### src/rtl/ifetch_queue_pkg.sv
// Shared definitions for the instruction-fetch queue.
//   fetch_state_e : fetch request FSM states (IDLE, WAIT, DROP)
//   NOP_INST      : encoding of a bubble on the decode interface
//   clog2()       : ceiling log2, used to size counters and pointers
package ifetch_queue_pkg;

  typedef enum logic [1:0] {
    IDLE = 2'd0,  // no request outstanding
    WAIT = 2'd1,  // request on the bus, waiting for IAck
    DROP = 2'd2   // request squashed by a branch, waiting for its stale IAck
  } fetch_state_e;

  localparam int unsigned NOP_INST = 0;

  function automatic int unsigned clog2(input int unsigned n);
    int unsigned r;
    r = 0;
    while ((32'd1 << r) < n) r = r + 1;
    return r;
  endfunction

endpackage

### src/rtl/ifetch_queue_if.sv
// Bus bundle of the fetch stage: the IRAM request/return side and the
// decode side.
//   master : the fetch stage (drives IRead/IAddr/Fetched/FetchedPC/Flush)
//   slave  : the environment (IRAM + decode + branch unit)
interface ifetch_queue_if #(
  parameter int unsigned DW = 32,
  parameter int unsigned AW = 32
);
  logic [DW-1:0] Inst;
  logic          IAck;
  logic          IRead;
  logic [AW-1:0] IAddr;
  logic          Stall;
  logic          BranchTaken;
  logic [AW-1:0] BranchTarget;
  logic [DW-1:0] Fetched;
  logic [AW-1:0] FetchedPC;
  logic          Flush;

  modport master (
    input  Inst, IAck, Stall, BranchTaken, BranchTarget,
    output IRead, IAddr, Fetched, FetchedPC, Flush
  );

  modport slave (
    output Inst, IAck, Stall, BranchTaken, BranchTarget,
    input  IRead, IAddr, Fetched, FetchedPC, Flush
  );
endinterface

### src/rtl/ifetch_queue_fifo.sv
// Synchronous FIFO holding prefetched {instruction, PC} entries.
//   Clk, Reset      : clock, synchronous active-high reset
//   push_i, data_i  : write an entry (ignored when full)
//   pop_i           : drop the head entry (ignored when empty)
//   clear_i         : empty the FIFO; wins over push
//   data_o          : current head entry (valid when !empty_o)
//   count_o, full_o, empty_o : occupancy
// Same-cycle push and pop is legal and leaves the count unchanged.
module ifetch_queue_fifo
  import ifetch_queue_pkg::*;
#(
  parameter  int unsigned W     = 64,
  parameter  int unsigned DEPTH = 4,
  localparam int unsigned CW    = clog2(DEPTH + 1)
) (
  input  logic          Clk,
  input  logic          Reset,
  input  logic          push_i,
  input  logic          pop_i,
  input  logic          clear_i,
  input  logic [W-1:0]  data_i,
  output logic [W-1:0]  data_o,
  output logic [CW-1:0] count_o,
  output logic          full_o,
  output logic          empty_o
);
  localparam int unsigned PW = clog2(DEPTH);

  logic [W-1:0]  mem_q [DEPTH];
  logic [PW-1:0] wr_ptr_q, rd_ptr_q;
  logic [CW-1:0] count_q;
  logic          do_push, do_pop;

  assign full_o  = (count_q == CW'(DEPTH));
  assign empty_o = (count_q == '0);
  assign count_o = count_q;
  assign data_o  = mem_q[rd_ptr_q];
  assign do_push = push_i && !full_o;
  assign do_pop  = pop_i && !empty_o;

  // Pointers wrap naturally because DEPTH is a power of two.
  always_ff @(posedge Clk) begin
    // NOTE: sequential state uses non-blocking assignments so every register
    // samples the pre-edge values, independent of statement order.
    if (Reset || clear_i) begin
      wr_ptr_q <= '0;
      rd_ptr_q <= '0;
      count_q  <= '0;
    end else begin
      if (do_push) wr_ptr_q <= wr_ptr_q + 1'b1;
      if (do_pop)  rd_ptr_q <= rd_ptr_q + 1'b1;
      case ({do_push, do_pop})
        2'b10:   count_q <= count_q + 1'b1;
        2'b01:   count_q <= count_q - 1'b1;
        default: count_q <= count_q;
      endcase
    end
  end

  // NOTE: storage has no reset; entries are only read behind a valid count,
  // so resetting the array would cost flops and buy nothing.
  always_ff @(posedge Clk) begin
    if (do_push && !clear_i) mem_q[wr_ptr_q] <= data_i;
  end

endmodule

### src/rtl/ifetch_queue.sv
// Instruction-fetch stage with a prefetch queue.
//   Clk, Reset : clock, synchronous active-high reset
//   bus        : ifetch_queue_if.master
//                IRAM side  : IRead/IAddr out, Inst/IAck in (one request max)
//                decode side: Fetched/FetchedPC out (0/0 = bubble), Stall in
//                redirect   : BranchTaken/BranchTarget in
//                Flush out  : high for FLUSH_CYCLES edges after Reset falls
// Words land in the queue one edge before they can reach Fetched; there is
// no bypass from Inst to Fetched.
module ifetch_queue
  import ifetch_queue_pkg::*;
#(
  parameter int unsigned   DW           = 32,
  parameter int unsigned   AW           = 32,
  parameter int unsigned   DEPTH        = 4,
  parameter int unsigned   FLUSH_CYCLES = 6,
  parameter logic [AW-1:0] RESET_PC     = '0,
  parameter int unsigned   INST_BYTES   = 4
) (
  input logic            Clk,
  input logic            Reset,
  ifetch_queue_if.master bus
);
  localparam int unsigned CW = clog2(DEPTH + 1);
  localparam int unsigned FW = clog2(FLUSH_CYCLES + 1);

  fetch_state_e  state_q, state_d;
  logic [AW-1:0] pc_q, pc_d;
  logic          flush_q;
  logic [FW-1:0] flush_cnt_q;
  logic [DW-1:0] fetched_q;
  logic [AW-1:0] fetched_pc_q;

  logic [DW+AW-1:0] head;
  logic [CW-1:0]    fifo_count;
  logic             fifo_full, fifo_empty;
  logic             branch, push, pop;

  // A branch is ignored while the pipeline is still settling after reset.
  assign branch = !flush_q && bus.BranchTaken;
  assign push   = (state_q == WAIT) && bus.IAck && !branch;
  assign pop    = !flush_q && !branch && !bus.Stall && !fifo_empty;

  ifetch_queue_fifo #(.W(DW + AW), .DEPTH(DEPTH)) u_fifo (
    .Clk     (Clk),
    .Reset   (Reset),
    .push_i  (push),
    .pop_i   (pop),
    .clear_i (branch),
    .data_i  ({bus.Inst, pc_q}),
    .data_o  (head),
    .count_o (fifo_count),
    .full_o  (fifo_full),
    .empty_o (fifo_empty)
  );

  always_comb begin
    // NOTE: defaults first, so every path assigns every output and no
    // latch can be inferred.
    state_d = state_q;
    pc_d    = pc_q;
    case (state_q)
      IDLE: if (!flush_q && !bus.BranchTaken && !fifo_full) state_d = WAIT;
      WAIT: begin
        if (branch) begin
          state_d = bus.IAck ? IDLE : DROP;
        end else if (bus.IAck && (fifo_count == CW'(DEPTH - 1)) && !pop) begin
          // This push fills the queue: stop requesting until it drains.
          state_d = IDLE;
        end
      end
      DROP:    if (bus.IAck) state_d = IDLE;
      default: state_d = IDLE;
    endcase
    if (branch)    pc_d = bus.BranchTarget;
    else if (push) pc_d = pc_q + AW'(INST_BYTES);
  end

  always_ff @(posedge Clk) begin
    if (Reset) begin
      state_q      <= IDLE;
      pc_q         <= RESET_PC;
      flush_q      <= 1'b1;
      flush_cnt_q  <= '0;
      fetched_q    <= DW'(NOP_INST);
      fetched_pc_q <= '0;
    end else begin
      state_q <= state_d;
      pc_q    <= pc_d;
      if (flush_q) begin
        flush_cnt_q <= flush_cnt_q + 1'b1;
        if (flush_cnt_q == FW'(FLUSH_CYCLES - 1)) flush_q <= 1'b0;
      end
      // Flush > BranchTaken > Stall; a branch bubbles even when stalled.
      if (flush_q || branch) begin
        fetched_q    <= DW'(NOP_INST);
        fetched_pc_q <= '0;
      end else if (!bus.Stall) begin
        if (!fifo_empty) begin
          fetched_q    <= head[AW +: DW];
          fetched_pc_q <= head[AW-1:0];
        end else begin
          fetched_q    <= DW'(NOP_INST);
          fetched_pc_q <= '0;
        end
      end
    end
  end

  assign bus.IRead     = (state_q == WAIT);
  assign bus.IAddr     = pc_q;
  assign bus.Fetched   = fetched_q;
  assign bus.FetchedPC = fetched_pc_q;
  assign bus.Flush     = flush_q;

endmodule
### src/flat_wrapper.sv
// flat-port wrapper written by rule: the top's interface ports become plain ports
module ifetch_queue_flat import ifetch_queue_pkg::*;
#(
  parameter int unsigned   DW           = 32,
  parameter int unsigned   AW           = 32,
  parameter int unsigned   DEPTH        = 4,
  parameter int unsigned   FLUSH_CYCLES = 6,
  parameter logic [AW-1:0] RESET_PC     = '0,
  parameter int unsigned   INST_BYTES   = 4
)
  (Clk, Reset, bus_Inst, bus_IAck, bus_Stall, bus_BranchTaken, bus_BranchTarget, bus_IRead, bus_IAddr, bus_Fetched, bus_FetchedPC, bus_Flush);
  ifetch_queue_if #(.DW(DW), .AW(AW)) bus_i ();
  input logic Clk;
  input logic Reset;
  input wire logic [$bits(bus_i.Inst)-1:0] bus_Inst;
  input wire logic [$bits(bus_i.IAck)-1:0] bus_IAck;
  input wire logic [$bits(bus_i.Stall)-1:0] bus_Stall;
  input wire logic [$bits(bus_i.BranchTaken)-1:0] bus_BranchTaken;
  input wire logic [$bits(bus_i.BranchTarget)-1:0] bus_BranchTarget;
  output wire logic [$bits(bus_i.IRead)-1:0] bus_IRead;
  output wire logic [$bits(bus_i.IAddr)-1:0] bus_IAddr;
  output wire logic [$bits(bus_i.Fetched)-1:0] bus_Fetched;
  output wire logic [$bits(bus_i.FetchedPC)-1:0] bus_FetchedPC;
  output wire logic [$bits(bus_i.Flush)-1:0] bus_Flush;
  assign bus_i.Inst = bus_Inst;
  assign bus_i.IAck = bus_IAck;
  assign bus_i.Stall = bus_Stall;
  assign bus_i.BranchTaken = bus_BranchTaken;
  assign bus_i.BranchTarget = bus_BranchTarget;
  assign bus_IRead = bus_i.IRead;
  assign bus_IAddr = bus_i.IAddr;
  assign bus_Fetched = bus_i.Fetched;
  assign bus_FetchedPC = bus_i.FetchedPC;
  assign bus_Flush = bus_i.Flush;
  ifetch_queue #(.DW(DW), .AW(AW), .DEPTH(DEPTH), .FLUSH_CYCLES(FLUSH_CYCLES), .RESET_PC(RESET_PC), .INST_BYTES(INST_BYTES)) u_core (.Clk(Clk), .Reset(Reset), .bus(bus_i));
endmodule
### config.mk
export PLATFORM = asap7
export DESIGN_NAME = ifetch_queue_flat
export DESIGN_NICKNAME = d
export VERILOG_FILES = /design/src/rtl/ifetch_queue_pkg.sv /design/src/rtl/ifetch_queue_if.sv /design/src/rtl/ifetch_queue_fifo.sv /design/src/rtl/ifetch_queue.sv /design/src/flat_wrapper.sv
export SDC_FILE = /design/constraint.sdc
export NUM_CORES = 1
export LEC_CHECK = 0
export BUFFER_PORTS_ARGS = -buffer_cell BUFx4_ASAP7_75t_R
export CAP_MARGIN = 20
export CORE_ASPECT_RATIO = 1.4
export CORE_UTILIZATION = 52
export CORNER = TC
export CTS_BUF_LIST = BUFx8_ASAP7_75t_R
export DETAILED_ROUTE_END_ITERATION = 6
export PLACE_DENSITY_LB_ADDON = 0.1
export SLEW_MARGIN = 20
export SYNTH_ARGS = -nofsm -noshare
export SYNTH_HDL_FRONTEND = slang
export SYNTH_SLANG_ARGS = --single-unit
export TNS_END_PERCENT = 1
### constraint.sdc
# times in ps, capacitances in fF
create_clock -name Clk -period 340 [get_ports Clk]
set_clock_uncertainty 15 [all_clocks]
set_input_delay 17 -clock Clk [delete_from_list [all_inputs] [get_ports Clk]]
set_output_delay 17 -clock Clk [all_outputs]
set_load 0.5 [all_outputs]
### After elaboration in Yosys (flattened, before gate mapping)

Memories as Yosys holds them, arrays and structs flattened. A register that Yosys moved wholly into a read port is not among the register bits.
Cells that the tools add are included.

* flip-flop bits (word level): 109
* memory bits (writable): 256
* bits of input ports: 69
* output and inout bits: 98
* memories kept: 1

* add/subtract/negate cells: 6
* equality and inequality tests: 10
* multiplexer cells: 17
* reductions and logical operators: 28

Memories
* u_core.u_fifo.mem_q: words 4, bits a word 64, read ports 1, clocked after Yosys merged registers in 1, wr ports 1, RTL line ifetch_queue_fifo.sv:29 `logic [W-1:0] mem_q [DEPTH];`

Operators with widths (number)
* 32-bit two-way mux: 4
* 32-bit by 3-bit adder with 32-bit output, second input constant: 1
* 2-bit two-way mux: 7
* 1-bit logical AND: 13
* 1-bit logical NOT: 7
* 3-bit by 1-bit adder with 3-bit output, second input constant: 2
* 3-bit equality test, second input constant: 2
* 2-bit case mux with 3 select lines: 1
* 3-bit case mux with 2 select lines: 1
* 2-bit by 1-bit adder with 2-bit output, second input constant: 2
* 2-bit by 1-bit equality test with 1-bit output, second input constant: 2
* 2-bit equality test, second input constant: 2
* 1-bit two-way mux: 4
* 2-bit nonzero test: 2
* 3-bit by 2-bit equality test with 1-bit output, second input constant: 1
* 3-bit logical NOT: 1
* 3-bit by 1-bit inequality test with 1-bit output, second input constant: 1
* 3-bit AND reduction: 1
* 3-bit by 1-bit subtractor with 3-bit output, second input constant: 1
* 2-bit logical NOT: 1
* 1-bit logical OR: 2
* 2-bit by 1-bit inequality test with 1-bit output, second input constant: 1
* 2-bit inequality test, second input constant: 1
* 2-bit OR reduction: 1

### Depth between registers and ports, before layout

Gate-level depths: netlist of the first run.

* depth in word-level cells: 11
* gate-level depth with buffers: 10

### Cells and area by module

A second synthesis of the first run with hierarchy kept.

* cells, all modules: 2119
* area, all modules: 254.523 µm²

By module, submodules not included
* ifetch_queue_fifo: instances 1, cells an instance 1522, area an instance 180.719 µm², seq. area each 77.274 µm²
* ifetch_queue: instances 1, cells an instance 597, area an instance 73.804 µm², seq. area each 29.743 µm²

### Worst setup path after synthesis of the first run

OpenSTA, ideal clock, no wires.

* path type: flip-flop to flip-flop
* start: reg u_core.flush_q (netlist: u_core.bus.Flush)
* end: mem u_core.u_fifo.mem_q[2][27]
* arrival time: 291.3 ps
* slack: 15.1 ps
* stages on the path, launching flop included: 11
* path buffers: 5
* period minus slack after synthesis: 324.9 ps
* cells stage by stage: DFFHQNx1 BUFx6f AND2x2 OR4x1 BUFx3 OR4x1 BUFx6f BUFx6f BUFx12f NAND2x1 OA21x2

* longest elaborated chain between the ends: 8

RTL lines
* start: declaration: RTL line ifetch_queue.sv:29 `logic flush_q;`
* start signal: assignment: RTL line ifetch_queue.sv:83 `flush_q <= 1'b1;`
* start signal: assignment: RTL line ifetch_queue.sv:92 `if (flush_cnt_q == FW'(FLUSH_CYCLES - 1)) flush_q <= 1'b0;`
* 1-bit logical NOT (*): RTL line ifetch_queue.sv:40 `assign branch = !flush_q && bus.BranchTaken;`
* 1-bit logical AND (*): RTL line ifetch_queue.sv:40
* 1-bit logical NOT (*): RTL line ifetch_queue_fifo.sv:63, ifetch_queue.sv:41
* 1-bit logical AND: RTL line ifetch_queue.sv:41 `assign push = (state_q == WAIT) && bus.IAck && !branch;`
* 1-bit logical AND: RTL line ifetch_queue_fifo.sv:38 `assign do_push = push_i && !full_o;`
* 1-bit logical AND (*): RTL line ifetch_queue_fifo.sv:63 `if (do_push && !clear_i) mem_q[wr_ptr_q] <= data_i;`
* 1-bit two-way mux (*): RTL line ifetch_queue_fifo.sv:63
* 1-bit two-way mux (implied by the code) (*): RTL line ifetch_queue_fifo.sv:63
* end: declaration: RTL line ifetch_queue_fifo.sv:29

Mark *: on every way between the ends. The rest lies on a longest branch, timed or not.

### Final worst setup path of the first run

* start: reg u_core.state_q[1]
* end: reg u_core.pc_q[3] (netlist: u_core.bus.IAddr[3])

* longest elaborated chain between the ends: 4

RTL lines
* start: declaration: RTL line ifetch_queue.sv:27 `fetch_state_e state_q, state_d;`
* start signal: assignment: RTL line ifetch_queue.sv:88 `state_q <= state_d;`
* 2-bit by 1-bit equality test with 1-bit output: RTL line ifetch_queue.sv:41
* 1-bit logical AND (2 in series): RTL line ifetch_queue.sv:41
* 2-bit nonzero test (no line)
* end signal: assignment: RTL line ifetch_queue.sv:89 `pc_q <= pc_d;`
* end: declaration: RTL line ifetch_queue.sv:28 `logic [AW-1:0] pc_q, pc_d;`

Every way passes these cells.
A chain may end at the register's enable or synchronous reset.

==> results of run 1 <==
-- critical path, cell delays in order, from the launching register on --
cell	delay, ps
DFFHQNx1	62
INVx2	16
OR4x1	54
BUFx3	28
BUFx6f	24
OR3x1	41
AO21x1	24
OA211x2	35
BUFx2	20
-- per-layer routing --
layer / track usage, % / routed length [um] / share of wire, %
M5: 1.90 / 110 / 2.1
M4: 2.30 / 458 / 8.7
M7: 0 / 0 / 0
M6: 0 / 0 / 0
M2: 25.5 / 2040 / 39
M3: 23.4 / 2640 / 50
-- kinds of logic after synthesis --
logic type	Yosys count	share of synthesized area, %
and+or+nand+nor	592	21.7
buffers and inverters	383	9.21
xor gates and xnor gates	14	0.918
DFF	367	43.7
AOI/OAI and AO/OA	587	24.4
-- sequential cells by signal, indices dropped and copies added, names as in the netlist, named ones only --
name / flops
u_core.u_fifo.count_o: 3
u_core.state_q: 2
u_core.u_fifo.mem_q: 256
u_core.flush_cnt_q: 3
u_core.bus.Fetched: 32
u_core.u_fifo.wr_ptr_q: 2
u_core.bus.Flush: 1
u_core.u_fifo.rd_ptr_q: 2
u_core.bus.IAddr: 32
u_core.bus.FetchedPC: 32
-- synth_stat cells, types with 7 or more instances --
| cell type | count | share of area (%) |
|---|---|---|
| AND3x1 | 20 | 0.72 |
| DFFHQNx1 | 367 | 44 |
| AND2x2 | 141 | 5.0 |
| AO21x1 | 174 | 6.2 |
| OR5x1 | 10 | 0.48 |
| BUFx6f | 11 | 0.66 |
| OA21x2 | 252 | 11 |
| BUFx4f | 9 | 0.43 |
| OA211x2 | 142 | 6.8 |
| OR4x1 | 30 | 1.3 |
| XNOR2x2 | 11 | 0.72 |
| NOR2x1 | 41 | 1.5 |
| AOI21x1 | 7 | 0.33 |
| OR2x2 | 13 | 0.46 |
| BUFx3 | 22 | 0.79 |
| INVx1 | 243 | 4.3 |
| NAND2x1 | 299 | 11 |
| OR3x1 | 28 | 1.0 |
| BUFx2 | 97 | 2.9 |
-- cell type report --
| class | instances | area, um^2 |
|---|---|---|
| clock buffers | 51 | 8.92 |
| flip-flops and latches | 367 | 107 |
| multi-input cells | 1193 | 116 |
| repair buffers | 458 | 41.8 |
| well taps | 188 | 5.48 |
| clock inverters | 23 | 1.15 |
| inverters | 243 | 10.7 |
| fillers | 2515 | 173 |
-- worst max path at each step --
stage / from / to / slack (ps)
after global routing: u_core.bus.Flush / u_core.bus.IAddr[3] / -4
after detailed placement: u_core.state_q[1] / u_core.u_fifo.mem_q[1][26] / 7
after CTS: u_core.state_q[1] / u_core.u_fifo.mem_q[3][43] / 4
after floorplan: u_core.bus.Flush / u_core.u_fifo.mem_q[2][27] / 15
final: u_core.state_q[1] / u_core.bus.IAddr[3] / -0.02
after global placement: u_core.state_q[1] / u_core.u_fifo.mem_q[1][25] / 13
-- per-stage QoR --
stage	utilization (%)	instances	hold WS [ps]	setup WS [ps]
floorplan	-	1943	10.2	15.1
global placement	56.6	2212	33.6	12.7
detailed placement	56.6	2212	34.2	7.30
CTS	62.4	2516	0.0187	4.23
global route	62.7	2523	0.271	-3.98
finish	62.7	2523	4.99	-0.0165
-- repair_timing --
action / 4_1_cts / 5_1_grt
endpoints found under the setup margin: 0 / 54
hold endpoints to repair: 186 / 0
hold buffers: 230 / 0
setup buffers: 0 / 5
resized for setup: 0 / 10
-- power breakdown --
part	switching (mW)	internal [mW]
Sequential	0.102	1.47
Combinational	0.160	0.355
Clock	0.449	0.521
==> reports/metrics.cfg, run 1 <==
[route]
vias = 17606
via_per_inst = 6.98
wl_mm = 5.24
wl_per_cell_um = 2.08
drt_iter0_drc = 357
drc = 0
postRouteAntennaNets = 0
dr.pass1.iters = 4

[synthesis]
syn_nets = 2012
synth_warnings = 1
synthFlopType = DFFHQNx1
ys_seq_elements = 367
postSynthAreaPerCell_um2 = 0.126
syn_area_um2 = 245
synth.distinct_cells = 29
syn_inst = 1943
synth_async_sr_flop_share_pct = 0
synth_seq_area_share_pct = 43.7

[layout]
final_common_cell = DFFHQNx1
final_cell_mix = DFFHQNx1 (365), NAND2x1 (294), INVx1 (259)
syn_to_final_growth_pct = 18.8
antenna_cells = 0
fin_area_um2 = 291
drive_above_1_share_pct = 46.6
nNetsFinal = 2375

[timing]
layout_min_cycle_time_ps = 340
fin_tns_setup_ps = -0.0165
setup_viol = 1
hold_viol = 0
slew_headroom_pct = 60.3
timing.final.crit_share_pct = 100
clock.fmax_ghz = 2.94
worstMarginPinSlew_ps = 127
rsz0062_at_grt = yes
setup_ws_ps = -0.0165
slew_violations = 0

[run_status]
outcome = finished with violations
violations = setup timing

[setup_path]
worst-setup-path-type = reg2reg
critPathLaunchType = flop
required_ps = 404
r2r.worst_path.cells = 8
arrival_ps = 404
r2r_start = u_core.state_q[1]
cp_max_fo = 31
r2r_setup_slack_ps = -0.02
endpoint_kind = flop
r2r-end = u_core.bus.IAddr[3]

[clock_network]
clk_pin_slew_ps = 16
cts_buffers = 43
cts.sinks = 367
cts_tree = done
root_buffer = BUFx8
cts_buffer_depth = 3
clock_latency_ps = 84
htreeDepth = 2

[global_route]
grt_pass1_vias = 16309
overflow = 0
grt_max_degree = 119
gr-usage-all-layers_pct = 11.0
grt_pass1_wl_mm = 8.15

[floorplanning]
coreArea_um2 = 463
dieArea_um2 = 562
num_io_pins = 167
dieWidth_um = 20.3
placementRows = 94
die_h_um = 27.7
start_util_pct = 52.8

[place]
place_area_um2 = 262
port_buffers = 166
finalWeightedCongestion = 0.551
hpwl_mm = 3.25

[worst_hold_path]
min_path_type = in2reg
min_from = bus_Inst[28]
min_path_cells = 5
hold-path-endpoint = u_core.u_fifo.mem_q[2][60]

[pwr]
ir_drop_mv = 3.76
power_mw = 3.06
p_per_area_nw_per_um2 = 10500
p_leak_nw = 294

[run]
drv_cap = 0

(Power assumes the default switching activity.)
==> run 2, diff against run 1 <==
MAX_ROUTING_LAYER = M5   (was default)
SLEW_MARGIN = default   (was 20)
==> run 2 against run 1 <==
  * Sequential power hardly changed
  * Critical endpoint is now u_core.bus.FetchedPC[24]
  * The run still ends with setup timing unresolved
  * Sequential share of layout area up 0.22 points
  * Sequential cell count is the same
==> reports/metrics.cfg, run 2 (synthesized netlist as in run 1, its figures left out) <==
[run_status]
outcome = finished with violations
violations = setup timing

[clock_network]
root_buffer = BUFx8
cts.sinks = 367
post-cts-setup-buffer-count = 0
clk_pin_slew_ps = 15
cts_tree = done
cts_buffer_depth = 3
clock_latency_ps = 84
htreeDepth = 2
cts_buffers = 42

[layout]
antenna_cells = 0
final_cell_mix = DFFHQNx1 (365), NAND2x1 (299), INVx1 (258)
fin_area_um2 = 289
syn_to_final_growth_pct = 18.1
largest_register_ff_count = 256
final_core_util_pct = 62.4
final_common_cell = DFFHQNx1
drive_above_1_share_pct = 46.3
top_register = u_core.u_fifo.mem_q
nNetsFinal = 2377

[timing]
slew_headroom_pct = 35.5
slew_violations = 0
layout_min_cycle_time_ps = 348
fin_tns_setup_ps = -38.9
worstMarginPinSlew_ps = 206
clock.fmax_ghz = 2.88
timing.hold.ws_ps = 4.52
hold_viol = 0
rsz0062_at_grt = yes
timing.final.crit_share_pct = 102
setup_viol = 9
setup_ws_ps = -7.59

[route]
postRouteAntennaNets = 0
wl_per_cell_um = 2.03
vias = 17474
m2_length_mm = 1.99
via_per_inst = 6.93
wl_m3_mm = 2.58
drt_iter0_drc = 480
dr.pass1.iters = 4
drc = 0
wl_mm = 5.11
m4_wirelength_um = 412

[pwr]
p_per_area_nw_per_um2 = 10400
p_leak_nw = 290
ir_drop_mv = 3.60

[floorplanning]
coreArea_um2 = 463
dieWidth_um = 20.3
dieArea_um2 = 562
start_util_pct = 52.8
num_io_pins = 167
placementRows = 94
die_h_um = 27.7

[setup_path]
worst-setup-path-type = reg2reg
endpoint_kind = flop
cp_max_fo = 118
critPathLaunchType = flop
r2r_setup_slack_ps = -8
path_cells = BUFx24 > OA211x2 > OA21x2 > AO21x1 > AND2x2
slowest_delay_ps = 82
slowest_stage = DFFHQNx3
required_ps = 404
r2r.worst_path.cells = 5
arrival_ps = 411

[worst_hold_path]
min_path_cells = 5
min_from = bus_Inst[28]
min_path_type = in2reg

[place]
finalWeightedCongestion = 0.581
port_buffers = 166
place_area_um2 = 263
hpwl_mm = 3.24
place_ws_ps = 0.265

[global_route]
grt_pass1_wl_mm = 8.10
overflow = 0
grt_max_degree = 119
gr-usage-all-layers_pct = 14.2
grt_pass1_vias = 16289

[run]
drv_cap = 0

==> run 2: cell types whose count changed in the layout (fill, tap and decap cells not counted), sizes merged <==
cell	before	now
BUF	509	508
INV	266	264
==> run 2: per-stage QoR <==
step,std cells,power [mW]
after global placement,2218,2.07
after CTS,2520,3.02
final,2520,3.01
after detailed placement,2218,2.08
after floorplan,1943,2.02
after global routing,2520,3.09
==> run 2: path summary, 6_finish.rpt <==
| path | endpoint |
|---|---|
| setup / recovery | u_core.bus.FetchedPC[24] |
| hold / removal | u_core.u_fifo.mem_q[2][60] |
| setup reg to reg | u_core.bus.FetchedPC[24] |
| hold reg to reg | u_core.u_fifo.mem_q[2][7] |
==> run 2: power breakdown <==
| part | switching, mW | leakage (nW) | internal, mW |
|---|---|---|---|
| registers | 0.102 | 82.6 | 1.47 |
| clock network | 0.437 | 12.0 | 0.480 |
| logic | 0.160 | 196 | 0.356 |
| total | 0.699 | 290 | 2.31 |
==> run 2: timing repair <==
action                                 CTS  global route
gates resized for setup                  0             1
setup endpoints to repair                0            48
hold buffers                           234             0
endpoints found under the hold margin  185             0
==> run 2: metal layers <==
metal / share of wire, % / vias up / track usage [%]
M7: 0 / - / -
M6: 0 / 0 / -
M5: 2.5 / 0 / 2.24
M4: 8.1 / 119 / 2.29
M3: 51 / 820 / 23.4
M2: 39 / 9440 / 24.9
M1: - / 7095 / -
==> run 2: worst max-delay path: cells and delay by family, from the launching register on <==
| family | cells | cell delay, ps |
|---|---|---|
| compound gates | 3 | 121 |
| simple gates | 1 | 19 |
| flops | 1 | 82 |
| buf+inv | 1 | 41 |
==> run 2: cell type report <==
type | instances | area (um^2)
flip-flops and latches | 367 | 107
multi-input cells | 1193 | 115
repair buffers | 461 | 41.3
inverters | 243 | 10.6
clock inverters | 21 | 1.04
well taps | 188 | 5.48
clock buffers | 47 | 8.22
fillers | 2406 | 174
==> run 3, diff against run 2 <==
CORE_ASPECT_RATIO = 1.25   (was 1.4)
CORE_UTILIZATION = 62   (was 52)
SLEW_MARGIN = 20   (was default)
==> run 3 against run 2 <==
  * The run now ends clean
  * Die area decreased by 15%
  * Count of clock-buffer cells in the layout rose by 3
  * Total power up 1.1%
  * Sequential cell count stayed put
  * Sequential power hardly changed
  * Non-clock buffer count increased by 1
  * Sequential share of layout area grew 0.10 points
  * Cell count shrank 0.75%
  * Cell area fell by 0.27%
  * Via count grew 1.1%
  * Worst hold slack worse by 1.8 ps
  * Critical path type unchanged
  * Largest power group unchanged
  * Highest routed layer unchanged
==> reports/metrics.cfg, run 3 (synthesized netlist as in run 1, its figures left out) <==
[layout]
drive_above_1_share_pct = 46.1
layout.cells.non_filler = 2501
largest_register_ff_count = 256
antenna_cells = 0
final_cell_mix = DFFHQNx1 (365), NAND2x1 (299), INVx1 (265)
fin_area_um2 = 288
top_register = u_core.u_fifo.mem_q
syn_to_final_growth_pct = 17.8
nNetsFinal = 2377
final_common_cell = DFFHQNx1
final_core_util_pct = 74.4

[route]
via_per_inst = 7.07
drc = 0
drt_iter0_drc = 411
vias = 17673
dr.pass1.iters = 4
postRouteAntennaNets = 0
wl_per_cell_um = 2.01
wl_mm = 5.02

[clock_network]
root_buffer = BUFx8
cts.sinks = 367
clk_pin_slew_ps = 16
clock_latency_ps = 83
cts_buffers = 41
cts_tree = done
cts_buffer_depth = 3
htreeDepth = 2

[timing]
timing.final.crit_share_pct = 97.8
layout_min_cycle_time_ps = 332
setup_ws_ps = 7.55
worstMarginPinSlew_ps = 161
clock.fmax_ghz = 3.01
slew_violations = 0
setup_viol = 0
slew_headroom_pct = 49.6
timing.hold.ws_ps = 2.74
hold_viol = 0

[place]
port_buffers = 166
finalWeightedCongestion = 0.587
dp.cells = 2187
hpwl_mm = 3.17
place_ws_ps = 14.6
place_area_um2 = 261

[floorplanning]
die_h_um = 24.2
num_io_pins = 167
dieWidth_um = 19.8
placementRows = 81
start_util_pct = 63.2
coreArea_um2 = 387
dieArea_um2 = 479

[setup_path]
endpoint_kind = flop
cp_max_fo = 31
required_ps = 402
arrival_ps = 395
critPathLaunchType = flop
worst-setup-path-type = reg2reg

[global_route]
gr-usage-all-layers_pct = 16.4
overflow = 0
grt_max_degree = 87
grt_pass1_vias = 16497
grt_pass1_wl_mm = 7.99

[pwr]
ir_drop_mv = 4.81
p_per_area_nw_per_um2 = 10600
p_leak_nw = 288

[worst_hold_path]
min_path_type = in2reg

[run]
drv_cap = 0

[run_status]
outcome = finished clean

[run 3: layer usage]
| metal | GRT usage [%] | wire [um] |
|---|---|---|
| M2 | 27.8 | 1820 |
| M4 | 2.50 | 464 |
| M7 | - | 0 |
| M6 | - | 0 |
| M3 | 27.9 | 2620 |
| M5 | 2.31 | 118 |
[run 3: path summary, 6_finish.rpt]
path / from / end / slack [ps] / cells past startpoint
max: u_core.state_q[1] / u_core.bus.IAddr[3] / 8 / 7
min: bus_Inst[29] / u_core.u_fifo.mem_q[0][61] / 3 / 5
max reg2reg: u_core.state_q[1] / u_core.bus.IAddr[3] / 8 / 7
min reg2reg: u_core.u_fifo.mem_q[3][12] / u_core.u_fifo.mem_q[3][12] / 51 / 2
[run 3: final cells by class]
class / count / area (um^2)
inverters: 243 / 10.6
flip-flops and latches: 367 / 107
fillers: 1943 / 99.3
well taps: 162 / 4.72
clock buffers: 50 / 8.75
clock inverters: 24 / 1.08
repair buffers: 462 / 40.7
multi-input cells: 1193 / 115
[run 3: power by group]
part	internal (mW)	switching, mW	leakage [nW]
Clock	0.509	0.438	12.6
Combinational	0.357	0.162	193
Sequential	1.47	0.103	82.6
Total	2.34	0.704	288
[run 3: critical path: stages (launching register included)]
cell,delay [ps]
DFFHQNx1,58
INVx1,20
OR4x1,55
BUFx4,52
OR3x1,41
AO21x1,24
OA211x2,35
BUFx2,20
[run 3: what timing repair did]
action,in CTS,in global routing
endpoints found under the setup margin,0,22
hold buffers,237,2
hold endpoints to repair,188,2
gates resized for setup,0,2
setup buffers,0,1
[run 3: metrics by stage]
stage,TNS (ps),power [mW]
finish,0,3.04
global route,-0.884,3.12
CTS,0,3.04
detailed placement,0,2.08
global placement,0,2.07
floorplan,0,2.02
